`src/rtl/cordic_phase_gen.sv`:
```
// cordic_phase_gen: phase-accumulator front end for the iterative CORDIC core.
// Holds a 16-bit full-circle phase. Each issued sample carries two fields:
//   - angle: the phase folded to a first-quadrant Q2.6 angle (0..100).
//   - quadrant: the 2-bit tag phase[15:14].
// Samples are paced so that at least ISSUE_PERIOD cycles pass between an
// issue (or acceptance) and the next angle_valid.
// Optional feature: define CORDIC_PHASE_DITHER_EN to add 6-bit LFSR dither
// to the fraction before scaling. With the macro undefined, no LFSR exists.
//
// Handshake: a sample transfers on a rising edge where angle_valid and
// angle_ready are both high. Once angle_valid rises, angle, quadrant and
// angle_valid stay constant until that transfer, whatever enable or load do.
// angle_ready never reaches an output combinationally.
module cordic_phase_gen #(
  parameter int ISSUE_PERIOD = 12
) (
  input  logic        clk,
  input  logic        rst,
  input  logic        enable,
  input  logic        load,
  input  logic [15:0] phase_init,
  input  logic [15:0] freq_word,
  output logic [7:0]  angle,
  output logic [1:0]  quadrant,
  output logic        angle_valid,
  input  logic        angle_ready,
  output logic        busy
);

  typedef enum logic [1:0] {
    S_IDLE    = 2'd0,
    S_COUNT   = 2'd1,
    S_PRESENT = 2'd2
  } state_t;

  localparam logic [7:0] CNT_RELOAD = 8'(ISSUE_PERIOD - 1);

  state_t      state;
  logic [7:0]  cnt;
  logic [15:0] phase;
  logic [13:0] frac;
  logic [7:0]  angle_next;
  logic        accept;

  assign accept = angle_valid && angle_ready;

`ifdef CORDIC_PHASE_DITHER_EN
  logic [7:0]  lfsr;
  logic [14:0] frac_sum;

  // Dithered fraction, saturated at the top of the quadrant
  always_comb begin
    frac_sum = {1'b0, phase[13:0]} + {9'd0, lfsr[5:0]};
    frac     = frac_sum[14] ? 14'h3FFF : frac_sum[13:0];
  end

  // Fibonacci LFSR x^8+x^6+x^5+x^4+1, advanced once per accepted sample
  always_ff @(posedge clk or posedge rst) begin
    if (rst) begin
      lfsr <= 8'hA5;
    end else if (accept) begin
      lfsr <= {lfsr[6:0], lfsr[7] ^ lfsr[5] ^ lfsr[4] ^ lfsr[3]};
    end
  end
`else
  assign frac = phase[13:0];
`endif

  // Scale the 14-bit fraction to Q2.6 radians: (f * 201) >> 15, max 100
  assign angle_next = 8'(({8'd0, frac} * 22'd201) >> 15);

  assign busy = (state != S_IDLE);

  // Issue pacing FSM, phase accumulator and registered sample outputs
  always_ff @(posedge clk or posedge rst) begin
    if (rst) begin
      state       <= S_IDLE;
      cnt         <= 8'd0;
      phase       <= 16'd0;
      angle       <= 8'd0;
      quadrant    <= 2'd0;
      angle_valid <= 1'b0;
    end else begin
      case (state)
        S_IDLE: begin
          if (load) begin
            phase <= phase_init;
          end
          if (enable) begin
            state <= S_COUNT;
            cnt   <= CNT_RELOAD;
          end
        end
        S_COUNT: begin
          // A load at the issuing edge lands in the accumulator; the
          // sample itself is taken from the phase held before the edge.
          if (load) begin
            phase <= phase_init;
          end
          if (!enable) begin
            state <= S_IDLE;
          end else if (cnt == 8'd0) begin
            state       <= S_PRESENT;
            angle       <= angle_next;
            quadrant    <= phase[15:14];
            angle_valid <= 1'b1;
          end else begin
            cnt <= cnt - 8'd1;
          end
        end
        S_PRESENT: begin
          if (accept) begin
            phase       <= phase + freq_word;
            angle_valid <= 1'b0;
            if (enable) begin
              state <= S_COUNT;
              cnt   <= CNT_RELOAD;
            end else begin
              state <= S_IDLE;
            end
          end
        end
        default: begin
          state       <= S_IDLE;
          angle_valid <= 1'b0;
        end
      endcase
    end
  end

endmodule

```
`config.mk`:
```
export PLATFORM = ihp-sg13g2
export DESIGN_NAME = cordic_phase_gen
export DESIGN_NICKNAME = d
export VERILOG_FILES = /design/src/rtl/cordic_phase_gen.sv
export SDC_FILE = /design/constraint.sdc
export NUM_CORES = 1
export LEC_CHECK = 0
export BUFFER_PORTS_ARGS = -buffer_cell sg13g2_buf_2
export CORE_MARGIN = 35
export CORE_UTILIZATION = 60
export CTS_BUF_LIST = sg13g2_buf_16
export DETAILED_ROUTE_END_ITERATION = 8
export PLACE_DENSITY = 0.82
export SLEW_MARGIN = 10
export SYNTH_ARGS = -nofsm -noshare
export SYNTH_HDL_FRONTEND = slang
export SYNTH_SLANG_ARGS = --single-unit
```
`constraint.sdc`:
```
create_clock -name clk -period 2.4 [get_ports clk]
set_input_delay 0.48 -clock clk [delete_from_list [all_inputs] [get_ports clk]]
set_output_delay 0.48 -clock clk [all_outputs]
set_load 0.02 [all_outputs]
```
==> summary.txt <==
Power and ir drop
  – Total chip power: 3.14 mW
  – Clk pwr share: 0.243
  – Internal Dissipation: 2.08 mW
  – VDD IR max: 0.00408 V
  – Power Density: 387 mW/mm²
  – Combinational Power Share: 0.419
  – Net Sw Power: 1.07 mW
  – Pleak: 272 nW
  – Switching Share: 0.339
  – Sequential share of power: 0.338

Final layout
  – Final net count: 704
  – Share of cells above drive strength 1: 0.0927
  – Area growth, synth to finish: 9.53%
  – Most frequent cells in the layout: 76 x o21ai_1, 54 x nor2_1, 51 x buf_1
  – Commonest non-fill, non-tap cell in the layout: o21ai_1
  – Final Util: 0.691
  – Fillers: 602
  – Antenna diode instance count: 0

Synthesis
  – Yosys warnings: 1
  – Synth unique cells: 35
  – Post-Syn Area: 0.00741 mm²
  – Ys flop type: dfrbpq_1
  – Seq/Total Area, Yosys: 0.238
  – Mapped Nets: 645
  – Syn avg cell area: 12.2 µm²
  – Number of synthesized register bits: 36
  – Synthesized instance count: 608

Setup path
  – Critical-path top delay cell: dfrbpq_1
  – CP Data Arrival Time: 2170 ps
  – R2R cell count: 12
  – Worst stage delay on the critical path: 260 ps
  – Reg2Reg Setup Slack: 240 ps
  – CP delay by family, top: simple AND/OR/NAND/NOR gates
  – Worst endpoint required time: 2410 ps
  – Highest fanout seen on the critical path: 7
  – Crit path kind: flip-flop to flip-flop
  – CP Launch Type: flip-flop
  – Worst r2r src: phase[5]
  – Worst r2r dst: angle[4]
  – Worst Path Buf+Inv: 1
  – CP endpoint kind: flip-flop
  – Crit-path cells: buf_1 > xnor2_1 > nor2_1 > nor4_1 > nor2_1 > xnor2_1 > or3_1 > and4_1 > o21ai_1 > o21ai_1 > nand2b_1 > a221oi_1

Global routing
  – GRT Total Usage: 0.0665
  – First-pass GRT wire length: 26,800 µm
  – GR peak layer: Metal2
  – Pin count of the biggest net entering global routing: 9
  – GR Util Metal4: 0.00327
  – GRT Metal2 Usage: 0.176
  – Vias in the first global route: 4,222
  – Initial antenna violation count: 0
  – Grt total ovfl: 0
  – Metal3 Track Usage GR: 0.0953

Clock tree
  – CTS tree: done
  – Post-CTS setup buffer count: 0
  – Clock Latency Late Sink: 160 ps
  – Clk sink count: 36
  – Maximum clock path buffer count: 2
  – Root Driver: buf_16
  – TritonCTS buffer count: 9
  – Gates resized, CTS repair: 0
  – H-tree depth: 3
  – CTS Hold Bufs: 0
  – Clk slew on worst S/H paths: 20 ps

STA
  – Setup Skew: 3.56 ps
  – Fmax: 464 MHz
  – RSZ-0062 raised after global routing: no
  – Final Hold Vio Count: 0
  – Crit share post-route: 0.899
  – Crit path time final: 2160 ps
  – Setup violators final: 0
  – Slew margin rel.: 0.857
  – Measured slew at the worst slew-check pin: 358 ps
  – Max-fanout violation count: 0
  – Setup TNS: 0 ps
  – Count of final max-slew check failures: 0

Die
  – Core area: 0.0117 mm²
  – Tap Count: 0
  – Initial cell density of the core: 0.631
  – # IOs: 49
  – Die ar.: 0.0328 mm²
  – Die height: 181 µm
  – Die width: 181 µm
  – Row Count: 28

Placed design
  – I/O Buffers: 47
  – Post-detail-place hpwl: 13,300 µm
  – GP Congestion: 0.534

Routing
  – Pre-Repair DR Iteration Count: 4
  – DRC violations left: 0
  – Post-route ant nets: 0
  – Vias: 4,447
  – Routed WL: 16,600 µm
  – DR iter-0 viols: 329
  – Average wire per standard cell: 24.8 µm
  – Vias/cell: 6.65

Status
  – Status: completed

Min path
  – Hold Path End: cnt[7]
  – Hold_sp: cnt[7]
  – Hold WC Path Type: flip-flop to flip-flop
  – Hold Crit Depth: 1

Run
  – Max Cap Viol: 0
## cells by family (layout without fill, tap and decap cells)
group,Yosys count,count (layout),synth area share
and+or+nand+nor,259,259,0.315
AOI/OAI and AO/OA,169,169,0.230
buffers and inverters,83,144,0.0948
xor gates and xnor gates,53,53,0.104
DFF,36,36,0.238
muxes,7,7,0.0172
other,1,1,0.000980
## Yosys cell counts, types with 5 or more instances
cell type | n | area (µm²)
nand2_1 | 44 | 319
buf_8 | 5 | 118
a22oi_1 | 29 | 315
nand4_1 | 8 | 87.1
mux2_1 | 7 | 127
nand2b_1 | 30 | 272
buf_2 | 13 | 118
nand3b_1 | 8 | 102
nor4_1 | 10 | 109
nor2_1 | 54 | 392
o21ai_1 | 76 | 689
and2_1 | 14 | 127
a21o_1 | 14 | 178
nor2b_1 | 22 | 200
or2_1 | 12 | 109
buf_1 | 29 | 210
xnor2_1 | 38 | 552
a21oi_1 | 37 | 336
nor3_1 | 17 | 154
dfrbpq_1 | 36 | 1760
a221oi_1 | 12 | 174
nand3_1 | 23 | 209
xor2_1 | 15 | 218
inv_1 | 32 | 174
## metrics by stage
| stage | area (µm²) | std cells | setup WS, ps | hold WS (ps) |
|---|---|---|---|---|
| 2_1_floorplan | 7410 | 608 | 450 | 255 |
| 3_3_place_gp | 7680 | 656 | 224 | 263 |
| 3_5_place_dp | 7680 | 656 | 121 | 272 |
| 4_1_cts | 8110 | 669 | 281 | 278 |
| 5_1_grt | 8110 | 669 | 14.2 | 289 |
| 6_report | 8110 | 669 | 244 | 277 |
## state kept, by name, indices dropped and copies added (netlist names)
| signal | count |
|---|---|
| phase | 16 |
| cnt | 8 |
| quadrant | 2 |
| angle_valid | 1 |
| angle | 7 |
| state | 2 |
## layer usage
| metal | part of all wire | wire length [µm] | up-vias |
|---|---|---|---|
| Metal5 | 0 | 0 | - |
| Metal4 | 0.056 | 929 | 0 |
| Metal3 | 0.40 | 6600 | 172 |
| Metal2 | 0.55 | 9090 | 2018 |
| Metal1 | - | - | 2257 |
## final cells by class
cell class,instances,area (µm²),share of cell area
Multi-Input combinational cell,488,4930,0.608
Sequential cell,36,1760,0.217
Clock inverter,4,21.8,0.00268
Inverter,33,181,0.0224
Tie cell,1,7.26,0.000895
Timing Repair Buffer,98,797,0.0982
Clock buffer,9,408,0.0503
## power by group through the flow
| stage | registers [mW] | clock network [mW] | logic [mW] |
|---|---|---|---|
| floorplan | 1.06 | 0 | 1.03 |
| global placement | 1.06 | 0 | 1.25 |
| detailed placement | 1.06 | 0 | 1.30 |
| CTS | 1.06 | 0.772 | 1.31 |
| global route | 1.07 | 0.796 | 1.46 |
| finish | 1.06 | 0.763 | 1.32 |
## how the worst max path moves through the flow
stage,startpoint,end,slack (ps),cells past startpoint
floorplan,freq_word[4],phase[15],450,12
global placement,freq_word[3],phase[15],220,12
finish,phase[5],angle[4],240,12
CTS,phase[1],phase[15],280,12
detailed placement,freq_word[3],phase[15],120,12
global route,phase[5],angle[4],10,12
Note: power is estimated with default switching activity, not from simulation.
